$ cat src/rtl/maze_follower_pkg.sv
// Shared definitions for the wall-following maze solver.
// Contents:
//   dir_e       - heading encoding UP=0, LEFT=1, DOWN=2, RIGHT=3
//                 (+1 is a counter-clockwise turn)
//   state_e     - controller states IDLE, MARK, PROBE, CHECK, DONE, FAIL
//   turn_toward - rotate a heading one step toward the followed hand
//   turn_away   - rotate a heading one step away from the followed hand
package maze_follower_pkg;

  typedef enum logic [1:0] {
    UP    = 2'd0,
    LEFT  = 2'd1,
    DOWN  = 2'd2,
    RIGHT = 2'd3
  } dir_e;

  typedef enum logic [2:0] {
    IDLE  = 3'd0,
    MARK  = 3'd1,
    PROBE = 3'd2,
    CHECK = 3'd3,
    DONE  = 3'd4,
    FAIL  = 3'd5
  } state_e;

  localparam logic HAND_RIGHT = 1'b0;
  localparam logic HAND_LEFT  = 1'b1;

  // Right hand: a right turn is clockwise (-1); left hand: counter-clockwise (+1).
  function automatic dir_e turn_toward(input dir_e d, input logic hand);
    return (hand == HAND_LEFT) ? dir_e'(d + 2'd1) : dir_e'(d - 2'd1);
  endfunction

  function automatic dir_e turn_away(input dir_e d, input logic hand);
    return (hand == HAND_LEFT) ? dir_e'(d - 2'd1) : dir_e'(d + 2'd1);
  endfunction

endpackage

$ cat src/rtl/maze_step_calc.sv
// Neighbour coordinate calculator (purely combinational).
// Ports:
//   row_i, col_i   - current cell
//   dir_i          - direction to look (dir_e encoding)
//   nrow_o, ncol_o - neighbour cell in that direction (wraps when out of range)
//   oob_o          - neighbour lies outside 0..MAZE_SIZE-1
module maze_step_calc
  import maze_follower_pkg::*;
#(
  parameter int MAZE_WIDTH = 6,
  parameter int MAZE_SIZE  = 64
) (
  input  logic [MAZE_WIDTH-1:0] row_i,
  input  logic [MAZE_WIDTH-1:0] col_i,
  input  logic [1:0]            dir_i,
  output logic [MAZE_WIDTH-1:0] nrow_o,
  output logic [MAZE_WIDTH-1:0] ncol_o,
  output logic                  oob_o
);

  localparam logic [MAZE_WIDTH-1:0] LAST = MAZE_WIDTH'(MAZE_SIZE - 1);
  localparam logic [MAZE_WIDTH-1:0] ONE  = MAZE_WIDTH'(1);

  always_comb begin
    nrow_o = row_i;
    ncol_o = col_i;
    oob_o  = 1'b0;
    case (dir_e'(dir_i))
      UP: begin
        nrow_o = row_i - ONE;
        oob_o  = (row_i == '0);
      end
      DOWN: begin
        nrow_o = row_i + ONE;
        oob_o  = (row_i >= LAST);
      end
      LEFT: begin
        ncol_o = col_i - ONE;
        oob_o  = (col_i == '0);
      end
      RIGHT: begin
        ncol_o = col_i + ONE;
        oob_o  = (col_i >= LAST);
      end
      default: ;
    endcase
  end

endmodule

$ cat src/rtl/maze_follower.sv
// Wall-following maze solver driving an external 1-bit maze memory.
// Ports:
//   clk, rst                   - clock, synchronous active-high reset
//   start, hand                - run request; 0 = right-hand rule, 1 = left-hand
//   starting_row, starting_col - start cell, sampled on an accepted start
//   maze_in                    - wall bit, valid the cycle after maze_oe
//   row, col, maze_oe, maze_we - memory address, read enable, visit-mark write
//   done, fail, step_count     - exit found, search aborted, completed moves
// All outputs come straight from registers.
module maze_follower
  import maze_follower_pkg::*;
#(
  parameter int MAZE_WIDTH = 6,
  parameter int MAZE_SIZE  = 64,
  parameter int STEP_W     = 16,
  parameter int MAX_STEPS  = 4096
) (
  input  logic                  clk,
  input  logic                  rst,
  input  logic                  start,
  input  logic                  hand,
  input  logic [MAZE_WIDTH-1:0] starting_row,
  input  logic [MAZE_WIDTH-1:0] starting_col,
  input  logic                  maze_in,
  output logic [MAZE_WIDTH-1:0] row,
  output logic [MAZE_WIDTH-1:0] col,
  output logic                  maze_oe,
  output logic                  maze_we,
  output logic                  done,
  output logic                  fail,
  output logic [STEP_W-1:0]     step_count
);

  localparam logic [MAZE_WIDTH-1:0] LAST     = MAZE_WIDTH'(MAZE_SIZE - 1);
  localparam logic [STEP_W-1:0]     MAX_S    = STEP_W'(MAX_STEPS);
  localparam logic [STEP_W-1:0]     STEP_ONE = STEP_W'(1);

  state_e                  state_q, state_d;
  logic [MAZE_WIDTH-1:0]   row_q, row_d, col_q, col_d;
  logic                    oe_q, oe_d, we_q, we_d, done_q, done_d, fail_q, fail_d;
  logic [STEP_W-1:0]       step_q, step_d;
  logic [2:0]              walls_q, walls_d;
  dir_e                    heading_q, heading_d, pdir_q, pdir_d;
  logic                    hand_q, hand_d, probe_oob_q, probe_oob_d;
  logic [MAZE_WIDTH-1:0]   cur_row_q, cur_row_d, cur_col_q, cur_col_d;

  dir_e                    calc_dir;
  logic [MAZE_WIDTH-1:0]   nb_row, nb_col;
  logic                    nb_oob, wall, at_exit;

  // The next probe address is computed one cycle early so it can be registered:
  // from MARK the first probe turns toward the hand, from CHECK a wall rotates away.
  always_comb begin
    calc_dir = pdir_q;
    if (state_q == MARK)       calc_dir = turn_toward(heading_q, hand_q);
    else if (state_q == CHECK) calc_dir = turn_away(pdir_q, hand_q);
  end

  maze_step_calc #(
    .MAZE_WIDTH (MAZE_WIDTH),
    .MAZE_SIZE  (MAZE_SIZE)
  ) u_step (
    .row_i  (cur_row_q),
    .col_i  (cur_col_q),
    .dir_i  (calc_dir),
    .nrow_o (nb_row),
    .ncol_o (nb_col),
    .oob_o  (nb_oob)
  );

  // Out-of-range neighbours were never read; they count as walls.
  assign wall    = probe_oob_q | maze_in;
  assign at_exit = (cur_row_q == '0) || (cur_row_q == LAST) ||
                   (cur_col_q == '0) || (cur_col_q == LAST);

  always_ff @(posedge clk) begin
    if (rst) begin
      state_q   <= IDLE;
      row_q     <= '0;
      col_q     <= '0;
      oe_q      <= 1'b0;
      we_q      <= 1'b0;
      done_q    <= 1'b0;
      fail_q    <= 1'b0;
      step_q    <= '0;
      walls_q   <= '0;
      heading_q <= DOWN;
    end else begin
      state_q   <= state_d;
      row_q     <= row_d;
      col_q     <= col_d;
      oe_q      <= oe_d;
      we_q      <= we_d;
      done_q    <= done_d;
      fail_q    <= fail_d;
      step_q    <= step_d;
      walls_q   <= walls_d;
      heading_q <= heading_d;
    end
  end

  always_ff @(posedge clk) begin
    cur_row_q   <= cur_row_d;
    cur_col_q   <= cur_col_d;
    pdir_q      <= pdir_d;
    hand_q      <= hand_d;
    probe_oob_q <= probe_oob_d;
  end

  always_comb begin
    state_d = state_q;
    case (state_q)
      IDLE, DONE, FAIL: if (start) state_d = MARK;
      // MARK also writes each newly entered cell; the start cell (no moves yet)
      // never counts as an exit.
      MARK: begin
        if (step_q == '0)      state_d = PROBE;
        else if (at_exit)      state_d = DONE;
        else if (step_q >= MAX_S) state_d = FAIL;
        else                   state_d = PROBE;
      end
      PROBE: state_d = CHECK;
      CHECK: begin
        if (!wall)                 state_d = MARK;
        else if (walls_q == 3'd3)  state_d = FAIL;
        else                       state_d = PROBE;
      end
      default: state_d = IDLE;
    endcase
  end

  always_comb begin
    row_d       = row_q;
    col_d       = col_q;
    oe_d        = 1'b0;
    we_d        = 1'b0;
    done_d      = done_q;
    fail_d      = fail_q;
    step_d      = step_q;
    walls_d     = walls_q;
    heading_d   = heading_q;
    pdir_d      = pdir_q;
    hand_d      = hand_q;
    probe_oob_d = probe_oob_q;
    cur_row_d   = cur_row_q;
    cur_col_d   = cur_col_q;
    case (state_q)
      IDLE, DONE, FAIL: begin
        if (start) begin
          cur_row_d = starting_row;
          cur_col_d = starting_col;
          hand_d    = hand;
          heading_d = DOWN;
          step_d    = '0;
          walls_d   = '0;
          done_d    = 1'b0;
          fail_d    = 1'b0;
          row_d     = starting_row;
          col_d     = starting_col;
          we_d      = 1'b1;
        end
      end
      CHECK: begin
        if (wall) begin
          walls_d = walls_q + 3'd1;
        end else begin
          // row_q/col_q still hold the probed cell, which becomes the new position.
          cur_row_d = row_q;
          cur_col_d = col_q;
          heading_d = pdir_q;
          step_d    = (step_q == '1) ? step_q : step_q + STEP_ONE;
          walls_d   = '0;
          we_d      = 1'b1;
        end
      end
      default: ;
    endcase
    if (state_d == PROBE) begin
      pdir_d      = calc_dir;
      row_d       = nb_row;
      col_d       = nb_col;
      oe_d        = ~nb_oob;
      probe_oob_d = nb_oob;
    end
    if (state_d == DONE && state_q != DONE) done_d = 1'b1;
    if (state_d == FAIL && state_q != FAIL) begin
      fail_d = 1'b1;
      row_d  = cur_row_q;
      col_d  = cur_col_q;
    end
  end

  assign row        = row_q;
  assign col        = col_q;
  assign maze_oe    = oe_q;
  assign maze_we    = we_q;
  assign done       = done_q;
  assign fail       = fail_q;
  assign step_count = step_q;

endmodule

$ cat config.mk
export PLATFORM = asap7
export DESIGN_NAME = maze_follower
export DESIGN_NICKNAME = d
export VERILOG_FILES = /design/src/rtl/maze_follower_pkg.sv /design/src/rtl/maze_step_calc.sv /design/src/rtl/maze_follower.sv
export SDC_FILE = /design/constraint.sdc
export NUM_CORES = 1
export LEC_CHECK = 0
export BUFFER_PORTS_ARGS = -buffer_cell BUFx2_ASAP7_75t_R
export CAP_MARGIN = 20
export CORE_ASPECT_RATIO = 0.75
export CORE_MARGIN = 1.5
export CORE_UTILIZATION = 40
export CORNER = BC
export CTS_CLUSTER_SIZE = 24
export DETAILED_ROUTE_END_ITERATION = 10
export PLACE_DENSITY_LB_ADDON = 0.12
export SLEW_MARGIN = 10
export SYNTH_ARGS = -nofsm -noshare
export SYNTH_HDL_FRONTEND = slang
export SYNTH_SLANG_ARGS = --single-unit
export TNS_END_PERCENT = 10
$ cat constraint.sdc
# times in ps, capacitances in fF
create_clock -name clk -period 770 [get_ports clk]
set_input_delay 192.5 -clock clk [delete_from_list [all_inputs] [get_ports clk]]
set_output_delay 192.5 -clock clk [all_outputs]
set_load 10 [all_outputs]
==> Yosys cells after proc, flatten, opt, wreduce, memory -nomap -nowiden <==
Cells that the tools add are included.
{ "word_totals": {"reg_bits": 56, "in_bits": 17, "out_inout_bits": 32, "wordCells": 120} }
{ "op_classes": {"addsub": 10, "order_cmp": 3, "eq_ne": 20, "muxes": 43, "n_bitwise": 3, "reduce_logical": 26} }
{ "op_table": {"columns": ["cell", "count"], "rows": [
  ["two-way mux 6 bit", 10],
  ["two-way mux 16 bit", 3],
  ["case mux 6 bit (2 select lines)", 4],
  ["case mux 16 bit (2 select lines)", 1],
  ["two-way mux 3 bit", 8],
  ["adder 16 x 1 -> 16 bit, second input constant", 1],
  ["== test 16 bit, second input constant", 1],
  [">= comparator 16 x 13 -> 1 bit, second input constant", 1],
  ["zero test 16 bit", 1],
  ["adder 6 x 1 -> 6 bit, second input constant", 2],
  ["== test 3 x 2 -> 1 bit, second input constant", 4],
  ["== test 3 bit, second input constant", 4],
  ["== test 6 bit, second input constant", 2],
  [">= comparator 6 bit, second input constant", 2],
  ["zero test 6 bit", 2],
  ["two-way mux 2 bit", 6],
  ["case mux 3 bit (4 select lines)", 1],
  ["subtractor 6 x 1 -> 6 bit, second input constant", 2],
  ["AND reduction 2 bit", 5],
  ["nonzero test 2 bit", 5],
  ["two-way mux 1 bit", 6],
  ["inequality test 2 bit, second input constant", 3],
  ["inequality test 3 bit, second input constant", 2],
  ["case mux 3 bit (2 select lines)", 1],
  ["20 further kinds", 28]
]} }

==> Logic depth before layout (Yosys ltp) <==
Gate-level depths: netlist of run 1.
{ "depth": {"ltp_word": 11, "depth_mapped": 14, "ltp_nobuf": 13} }

==> Cells and area by module <==
Synthesis of run 1 repeated with hierarchy kept, for this count alone.
{ "hier_totals": {"cells_unflattened": 448, "hier_area_um2": 54.223} }
{ "modules_own_cells": {"columns": ["module", "instances", "cells_each", "area_each_um2", "seq_area_each_um2"], "rows": [
  ["maze_follower", 1, 379, 46.714, 16.330],
  ["maze_step_calc", 1, 69, 7.509, 0.000]
]} }

==> Least setup slack after synthesis of run 1 <==
OpenSTA, ideal clock, no wires.
{ "synth_timing": {"path_kind": "in2reg", "start": "input port maze_in", "end": "register step_q[12], in the netlist step_count[12]", "setup_time_ps": 14.9, "t_arrival_ps": 374.6, "t_required_ps": 755.1, "slack_ps": 380.5, "stages": 7, "cell_sequence": "OR5x1 NAND2x1 OAI21x1 OR5x2 OR3x2 XNOR2x2 AND2x4"} }
{ "synth_between": {"elab_chain_cells": 3} }
{ "synth_rtl": {"columns": ["item", "line_no", "text"], "rows": [
  ["from (decl)", "maze_follower.sv:24", "input logic maze_in,"],
  ["OR 1 bit", "maze_follower.sv:72", "assign wall = probe_oob_q | maze_in;"],
  ["inequality test 2 bit (no source line)", null, null],
  ["AND reduction 4 bit (no source line)", null, null],
  ["to (signal assigned)", "maze_follower.sv:96", "step_q <= step_d;"],
  ["to (decl)", "maze_follower.sv:41", "logic [STEP_W-1:0] step_q, step_d;"]
]} }
Every way passes these cells.
A chain may end at the register's enable or synchronous reset.

==> Final worst setup path of run 1 <==
{ "layout_timing": {"start": "input port start", "end": "register step_q[12], in the netlist step_count[12]"} }
{ "layout_between": {"elab_chain_cells": 2} }
{ "layout_rtl": {"columns": ["item", "line_no", "text"], "rows": [
  ["from (decl)", "maze_follower.sv:20", "input logic start,"],
  ["inequality test 2 bit (no source line)", null, null],
  ["AND reduction 4 bit (no source line)", null, null]
]} }
Every way passes these cells.

==> out/qor.csv, run 1 <==
stage,metric,value,unit
critical_path,Worst setup startpoint,start,
route,Via density,7.73,
route,drt total wl,1.27,mm
sta,post-route setup TNS,0,ps
outcome,status,completed,
clocking,CTS Sinks,56,
cells_and_area,Layout Area Growth over Synthesis,8.63,%
sta,Rel. slew slack,56.9,%
global_route,grt ovf,0,
logic_synthesis,Synth Instances,449,
clocking,CTS Buf Count,5,
clocking,clock slew at reported path FFs,24,ps
die,Die Y,13.1,um
die,row cnt,37,
die,Initial Utilization,40.8,%
flow_run,Max-cap violations,0,
route,DRT iter0 DRCs,100,
critical_path,critical path class,in2reg,
global_route,vias in the first global route,3837,
critical_path,r2r setup slk,357,ps
logic_synthesis,Post-synth ARST share,0,%
clocking,Clock Latency Late Sink,49,ps
hold_path,Hold Crit Endpoint,done,
logic_synthesis,syn avg cell area,0.122,um2
sta,measured slew at the worst slew-check pin,138,ps
cells_and_area,final std cells w/o fill,553,
placement,Placed Area,58.3,um2
logic_synthesis,syn nets,468,
sta,unrepaired setup endpoints after global routing,false,
critical_path,Most Frequent Cell on Critical Path,NAND2x1,
logic_synthesis,Cell variety after synth,42,
die,CORE AREA,134,um2
logic_synthesis,register area share after synthesis,29.8,%
critical_path,RR Startpoint,state_q[0],
die,IO Count,49,
hold_path,Hold Crit Depth,2,
clocking,CTS Hold Bufs,0,
critical_path,FF-to-FF path depth,8,
critical_path,required time of the critical path,809,ps
critical_path,slowest cell delay on critical path,82,ps
sta,Max Transition Viols Final,0,
clocking,H-tree levels,2,
power_and_ir_drop,Leak,36.3,nW
route,DRT Pass-1 Iters,4,
sta,minimum hold slack,44.3,ps
logic_synthesis,most common flop cell mapped by yosys,DFFHQNx1,
logic_synthesis,#FFs+latches synth,56,
route,routed via count,4277,
route,DR WL/cell,2.30,um
logic_synthesis,Ys Warns,1,
clocking,Clock Path Buffers,2,
critical_path,CP Depth,9,
power_and_ir_drop,worst vdd ir,2.53,mV
sta,skew final,5.40,ps
critical_path,critical-path maximum fanout,20,
critical_path,WP buf/inv,1,
cells_and_area,most frequent cells in the layout,"DFFHQNx1, INVx1, BUFx2",
sta,# setup viols final,0,
critical_path,family with the most delay on the worst path,simple AND/OR/NAND/NOR gates,
cells_and_area,"commonest non-fill, non-tap cell in the layout",DFFHQNx1,
placement,post-DP HPWL,935,um
critical_path,WP data arrival,519,ps
sta,fmax,2090,MHz
die,Die Width,16.5,um
hold_path,worst hold-check path type,reg2reg,
placement,gpl congestion,0.560,
cells_and_area,share of cells above drive strength 1,31.9,%
critical_path,Worst setup EP type,flip-flop,
clocking,post-cts repair resize count,0,
sta,Fin. Hold Viols,0,
global_route,first-pass GRT wire length,2.00,mm
critical_path,"slowest stage cell, crit path",NAND2x1,
power_and_ir_drop,pwr dens,11100,nW/um2
critical_path,CP cell instances,"BUFx2, NAND2x1, AO21x1, NAND2x1, OAI21x1, OR5x2, OR3x2, XNOR2x2, AND2x4",
critical_path,Worst setup SP type,primary input,
sta,crit path time final,479,ps
global_route,largest net degree at the start of global routing,23,
cells_and_area,fin nets,497,
sta,fin crit share,62.3,%
clocking,Post-CTS Setup Bufs,0,
global_route,GRT Total Usage,7.16,%
route,DRC Markers,0,
route,number of routed nets with antenna violations,0,
logic_synthesis,Syn Std Cell Area,54.8,um2
cells_and_area,ANT cells,0,
die,die area,217,um2
clocking,CTS root buf,BUFx4,
critical_path,Critical R2R Capture,step_count[12],
placement,port bufs,48,
cells_and_area,Final Cell Area,59.5,um2
clocking,CTS tree,built,
hold_path,Worst Hold Launch,done,
placement,placed insts,545,
## stage by stage
step                utilization, %  total power [mW]  worst slack, ps
CTS                           44.3             0.661              295
global route                  44.3             0.685              283
detailed placement            43.4             0.589              239
floorplan                        -             0.551              381
global placement              43.4             0.588              244
finish                        44.3             0.661              291
## power by group
part	switching [mW]	internal [mW]
logic	0.209	0.159
registers	0.0515	0.165
clock network	0.0407	0.0350
total	0.301	0.360
## cell families after synthesis
family	share of synthesized area [%]
DFF	29.8
buffers and inverters	8.04
xor gates and xnor gates	4.69
and+or+nand+nor	29.1
AOI/OAI and AO/OA	27.6
adders and majority gates	0.745
## area by class of cell
cell class | count | area, um2
Multi-Input combinational cell | 314 | 34.0
Sequential cell | 56 | 16.3
Clock buffer | 6 | 0.948
Inverter | 53 | 2.33
Tap cell | 74 | 2.16
Clock inverter | 2 | 0.190
Fill cell | 695 | 74.8
Timing Repair Buffer | 48 | 3.50
## worst min-delay path, cell delays in order, from the launching register on
cell      delay, ps
DFFHQNx1         37
INVx1             7
AO32x1           14
## synthesized netlist by cell type, types with 3 or more instances
cell	number	share of area (%)
OR2x2	7	1.1
OR3x1	21	3.4
AND2x2	28	4.5
NOR2x1	23	3.7
BUFx2	16	2.1
OR5x1	8	1.7
AO221x1	7	1.9
OR4x1	9	1.7
AOI211x1	7	2.2
AO22x1	4	0.96
XNOR2x2	14	4.1
NAND2x1	21	3.4
AOI221x1	3	1.1
OA211x2	16	3.4
NAND3x1	3	0.88
DFFHQNx1	56	30
AO21x1	37	5.9
AOI21x1	11	2.3
BUFx3	9	1.4
OA21x2	17	3.2
OAI21x1	9	1.9
AND3x1	28	4.5
AND4x1	13	2.4
OAI22x1	6	1.6
INVx1	52	4.2
## worst max-delay path by stage
| stage | slack [ps] | to |
|---|---|---|
| 6_report | 291 | step_count[12] |
| 5_1_grt | 283 | step_count[12] |
| 4_1_cts | 295 | step_count[12] |
| 3_5_place_dp | 239 | step_count[12] |
| 3_3_place_gp | 244 | step_count[12] |
| 2_1_floorplan | 381 | step_count[12] |
## state kept, by name, indices dropped and copies added, names as in the netlist
| register | cells |
|---|---|
| done | 1 |
| col | 6 |
| fail | 1 |
| state_q | 3 |
| hand_q | 1 |
| cur_row_q | 6 |
| maze_we | 1 |
| walls_q | 3 |
| row | 6 |
| heading_q | 2 |
| pdir_q | 2 |
| step_count | 16 |
| maze_oe | 1 |
| probe_oob_q | 1 |
| cur_col_q | 6 |
## layer usage
layer / part of all wire (%) / routed length (um) / track usage (%) / vias to the layer above
M7: 0 / 0 / 0 / -
M6: 0 / 0 / 0 / 0
M5: 2.5 / 32 / 1.85 / 0
M4: 7.0 / 89 / 2.00 / 34
M3: 41 / 528 / 11.9 / 209
M2: 49 / 622 / 19.5 / 2386
M1: - / - / - / 1648
No activity file was read; power rests on OpenSTA's default activity.
==> inputs of run 2 (changes only) <==
==> constraint.sdc (replaced) <==
# times in ps, capacitances in fF
create_clock -name clk -period 480 [get_ports clk]
set_input_delay 120 -clock clk [delete_from_list [all_inputs] [get_ports clk]]
set_output_delay 120 -clock clk [all_outputs]
set_load 10 [all_outputs]
==> run 2 against run 1 <==
  * Cell count grew 0.54%
  * Die area did not move
  * Wire length up 2.7%
  * Worst setup slack lost 190 ps
  * Register-to-register slack got worse by 250 ps
  * Worst hold slack better by 0.22 ps
  * Total power grew 65%
  * Critical path type is now reg2reg
  * Largest power group unchanged
==> out/qor.csv, run 2 (synthesized netlist as in run 1, its figures left out) <==
stage,metric,value,unit
critical_path,"slowest stage cell, crit path",DFFHQNx1,
placement,post-DP HPWL,956,um
critical_path,critical path class,reg2reg,
clocking,H-tree levels,2,
die,row cnt,37,
critical_path,CP cell instances,"INVx1, AND5x1, AOI211x1, AO21x1, INVx1, FAx1, INVx1, AND3x1, XNOR2x2, AND3x1, OR3x1, AO221x1, OA211x2",
critical_path,slowest cell delay on critical path,70,ps
die,Initial Utilization,40.8,%
hold_path,worst hold-check path type,reg2reg,
placement,Setup WS pre-CTS,90.5,ps
power_and_ir_drop,worst vdd ir,3.65,mV
cells_and_area,fill cell count,713,
route,routed via count,4368,
cells_and_area,fin nets,500,
sta,unrepaired setup endpoints after global routing,false,
route,DRC Markers,0,
cells_and_area,"commonest non-fill, non-tap cell in the layout",DFFHQNx1,
hold_path,Hold Crit Depth,2,
route,DRT Pass-1 Iters,3,
critical_path,FF-to-FF path depth,13,
route,Via density,7.86,
critical_path,critical-path maximum fanout,12,
sta,skew final,4.31,ps
cells_and_area,most frequent cells in the layout,"DFFHQNx1, INVx1, BUFx2",
sta,fmax,2650,MHz
placement,gpl congestion,0.550,
sta,minimum hold slack,44.5,ps
critical_path,required time of the critical path,527,ps
clocking,Clock Path Buffers,2,
sta,Rel. slew slack,63.5,%
critical_path,Most Frequent Cell on Critical Path,INVx1,
global_route,grt ovf,0,
clocking,CTS Hold Bufs,0,
sta,# setup viols final,0,
clocking,Post-CTS Setup Bufs,0,
cells_and_area,ANT cells,0,
sta,fin worst setup slack,103,ps
placement,port bufs,48,
sta,crit path time final,377,ps
die,Die Width,16.5,um
clocking,CTS root buf,BUFx4,
global_route,first-pass GRT wire length,2.04,mm
clocking,CTS Buf Count,5,
critical_path,WP buf/inv,3,
clocking,CTS Sinks,56,
die,die area,217,um2
die,Die Y,13.1,um
critical_path,CP Depth,13,
route,DR WL/cell,2.35,um
cells_and_area,max reg flops,16,
global_route,GRT Total Usage,7.30,%
critical_path,WP data arrival,424,ps
cells_and_area,area of the multi-input gates,34.0,um2
route,drt total wl,1.31,mm
cells_and_area,share of cells above drive strength 1,32.4,%
global_route,vias in the first global route,3930,
power_and_ir_drop,pwr dens,18100,nW/um2
route,number of routed nets with antenna violations,0,
global_route,largest net degree at the start of global routing,22,
outcome,status,completed,
cells_and_area,Layout Area Growth over Synthesis,9.75,%
critical_path,Worst setup SP type,flip-flop,
clocking,post-cts repair resize count,0,
sta,Max Transition Viols Final,0,
die,CORE AREA,134,um2
sta,fin crit share,78.6,%
sta,post-route setup TNS,0,ps
flow_run,Max-cap violations,0,
clocking,CTS tree,built,
die,IO Count,49,
critical_path,family with the most delay on the worst path,compound AO/OA/AOI/OAI gates,
cells_and_area,register area,16.3,um2
power_and_ir_drop,Leak,36.9,nW
clocking,Clock Latency Late Sink,47,ps
clocking,clock slew at reported path FFs,25,ps
route,DRT iter0 DRCs,94,
critical_path,Worst setup EP type,flip-flop,
sta,Fin. Hold Viols,0,
sta,measured slew at the worst slew-check pin,117,ps
==> run 2: cell types whose count changed in the layout (fill, tap and decap cells not counted), sizes merged <==
cell  before  now
BUF       54   58
INV       55   54
==> run 2: stage by stage <==
step                instances  power [mW]  area (um2)  utilization [%]
detailed placement        548       0.947        58.6             43.6
global route              556        1.13        60.1             44.7
CTS                       556        1.09        60.1             44.7
floorplan                 449       0.883        54.8                -
global placement          548       0.946        58.6             43.6
finish                    556        1.09        60.1             44.7
==> run 2: where the power goes <==
| part | switching (mW) | total (mW) | internal (mW) |
|---|---|---|---|
| Sequential | 0.0836 | 0.349 | 0.265 |
| Clock | 0.0645 | 0.147 | 0.0824 |
| Combinational | 0.336 | 0.593 | 0.257 |
| Total | 0.484 | 1.09 | 0.605 |
==> run 2: final cells by class <==
type	instances	share of cell area [%]
inverter	53	3.88
multi-input combinational	314	56.6
clock buffer	7	2.30
sequential	56	27.2
tap	74	3.59
clock inverter	1	0.170
timing repair buffer	51	6.26
==> run 2: final timing paths <==
| path | start | end | slack, ps |
|---|---|---|---|
| max reg2reg | state_q[1] | row[4] | 103 |
| min reg2reg | done | done | 45 |
| min | done | done | 45 |
| max | state_q[1] | row[4] | 103 |
==> run 2: worst register-to-register path, stage by stage (launching register included) <==
cell and delay, ps:
DFFHQNx1 70, INVx1 46, AND5x1 37, AOI211x1 24
AO21x1 32, INVx1 12, FAx1 14, INVx1 18
AND3x1 21, XNOR2x2 25, AND3x1 13, OR3x1 20
AO221x1 20, OA211x2 25
==> run 2: routing by layer <==
metal  part of all wire, %  track usage (%)  routed length (um)
M2                      45             19.4                 594
M3                      42             12.5                 553
M4                     9.9             2.32                 129
M5                     2.3             1.57                  30
M6                       0                0                   0
M7                       0                0                   0
==> inputs of run 3 (changes only) <==
==> constraint.sdc (replaced) <==
# times in ps, capacitances in fF
create_clock -name clk -period 390 [get_ports clk]
set_input_delay 97.5 -clock clk [delete_from_list [all_inputs] [get_ports clk]]
set_output_delay 97.5 -clock clk [all_outputs]
set_load 10 [all_outputs]
==> run 3 against run 2 <==
  * Flip-flop and latch count stayed put
  * Cell count is 1.4% higher
  * Sequential share of layout area is 0.21 points lower
  * Clock skew is 0.70 ps higher
  * Largest power group unchanged
  * Global-route usage is 0.16 points lower
  * Non-clock buffer count is 8 higher
  * Core utilization is 0.35 points higher
  * Sequential power is 23% higher
  * Critical endpoint unchanged
  * Critical path depth stayed put
==> out/qor.csv, run 3 (synthesized netlist as in run 1, its figures left out) <==
stage,metric,value,unit
cells_and_area,fin nets,508,
placement,port bufs,48,
clocking,Post-CTS Setup Bufs,0,
cells_and_area,Layout Area Growth over Synthesis,10.6,%
critical_path,critical path endpoint,row[4],
sta,unrepaired setup endpoints after global routing,false,
outcome,status,completed,
sta,fin crit share,90.7,%
clocking,CTS Sinks,56,
cells_and_area,ANT cells,0,
clocking,CTS Hold Bufs,0,
power_and_ir_drop,Leak,37.5,nW
route,routed via count,4301,
critical_path,RR Startpoint,state_q[0],
clocking,Clock Path Buffers,2,
sta,fmax,2830,MHz
placement,gpl congestion,0.552,
route,Via density,7.63,
critical_path,required time of the critical path,438,ps
global_route,first-pass GRT wire length,1.99,mm
sta,Max Transition Viols Final,0,
critical_path,critical path class,reg2reg,
sta,Fin. Hold Viols,0,
critical_path,WP data arrival,402,ps
sta,Rel. slew slack,71.8,%
clocking,post-cts repair resize count,0,
critical_path,Worst setup startpoint,state_q[0],
die,row cnt,37,
route,DRC Markers,0,
global_route,grt ovf,0,
critical_path,Worst setup SP type,flip-flop,
global_route,largest net degree at the start of global routing,22,
clocking,CTS tree,built,
route,drt total wl,1.30,mm
critical_path,FF-to-FF path depth,13,
power_and_ir_drop,worst vdd ir,4.90,mV
cells_and_area,fill cell count,706,
die,die area,217,um2
clocking,clock slew at reported path FFs,24,ps
critical_path,r2r setup slk,36,ps
sta,measured slew at the worst slew-check pin,90.3,ps
die,Initial Utilization,40.8,%
critical_path,critical-path maximum fanout,11,
critical_path,Critical R2R Capture,row[4],
cells_and_area,Final Cell Area,60.6,um2
route,DR WL/cell,2.31,um
placement,Placed Area,59.3,um2
global_route,GRT Total Usage,7.15,%
cells_and_area,most frequent cells in the layout,"DFFHQNx1, INVx1, BUFx2",
sta,skew final,5.00,ps
sta,crit path time final,354,ps
placement,post-DP HPWL,987,um
clocking,CTS root buf,BUFx4,
cells_and_area,share of cells above drive strength 1,33.5,%
die,Die Width,16.5,um
hold_path,worst hold-check path type,reg2reg,
clocking,H-tree levels,2,
route,DRT iter0 DRCs,114,
clocking,CTS Buf Count,5,
route,number of routed nets with antenna violations,0,
clocking,Clock Latency Late Sink,48,ps
flow_run,Max-cap violations,0,
cells_and_area,"commonest non-fill, non-tap cell in the layout",DFFHQNx1,
die,Die Y,13.1,um
route,DRT Pass-1 Iters,3,
critical_path,Worst setup EP type,flip-flop,
die,CORE AREA,134,um2
sta,# setup viols final,0,
cells_and_area,max reg flops,16,
die,IO Count,49,
global_route,vias in the first global route,3788,
sta,post-route setup TNS,0,ps
power_and_ir_drop,pwr dens,21900,nW/um2
## run 3: cell types whose count changed in the layout (fill, tap and decap cells not counted)
cell    delta
BUFx3      +8
BUFx12     +1
BUFx24     -1
INVx3      +1
INVx5      -1
## run 3: worst max-delay path: stages (launching register included)
cell and delay [ps]:
DFFHQNx1 67, INVx2 26, NAND2x1 23, AOI211x1 43, AO21x1 30, INVx1 11
FAx1 14, INVx1 18, AND3x1 21, XNOR2x2 25, AND3x1 12, OR3x1 19
AO221x1 21, OA211x2 25
## run 3: layer usage
metal / global-route usage [%] / vias up / wire (um)
M6: 0 / 0 / 0
M3: 11.9 / 217 / 540
M5: 1.79 / 0 / 36
M7: 0 / - / 0
M1: - / 1670 / -
M4: 1.95 / 39 / 109
M2: 19.5 / 2375 / 617
## run 3: worst min path at each step
stage                     startpoint      to  slack (ps)  cells after the start
after detailed placement        done    done          44                      2
after global placement          done    done          44                      2
after global routing            done    done          47                      2
final                           done    done          44                      2
after CTS                       done    done          45                      2
after floorplan               col[5]  col[5]          43                      1
## run 3: area by class of cell
type	instances	area (um2)	share of cell area [%]
flip-flops and latches	56	16.3	27.0
clock buffers	7	1.18	1.95
well taps	74	2.16	3.56
inverters	53	2.33	3.85
multi-input cells	314	34.0	56.2
repair buffers	59	4.46	7.37
clock inverters	1	0.0729	0.120
## run 3: per-stage QoR
step                hold WS, ps  instances  worst slack [ps]  util, %  power [mW]
floorplan                  42.5        449              60.7        -        1.09
global placement           43.6        556              39.4     44.2        1.17
detailed placement         43.8        556              32.1     44.2        1.18
CTS                        44.6        564              37.3     45.1        1.33
global route               47.4        564              25.6     45.1        1.37
finish                     44.2        564              36.2     45.1        1.33
## run 3: where the power goes
| group | internal [mW] | switching, mW |
|---|---|---|
| clock | 0.0838 | 0.0747 |
| combinational | 0.324 | 0.416 |
| sequential | 0.326 | 0.103 |
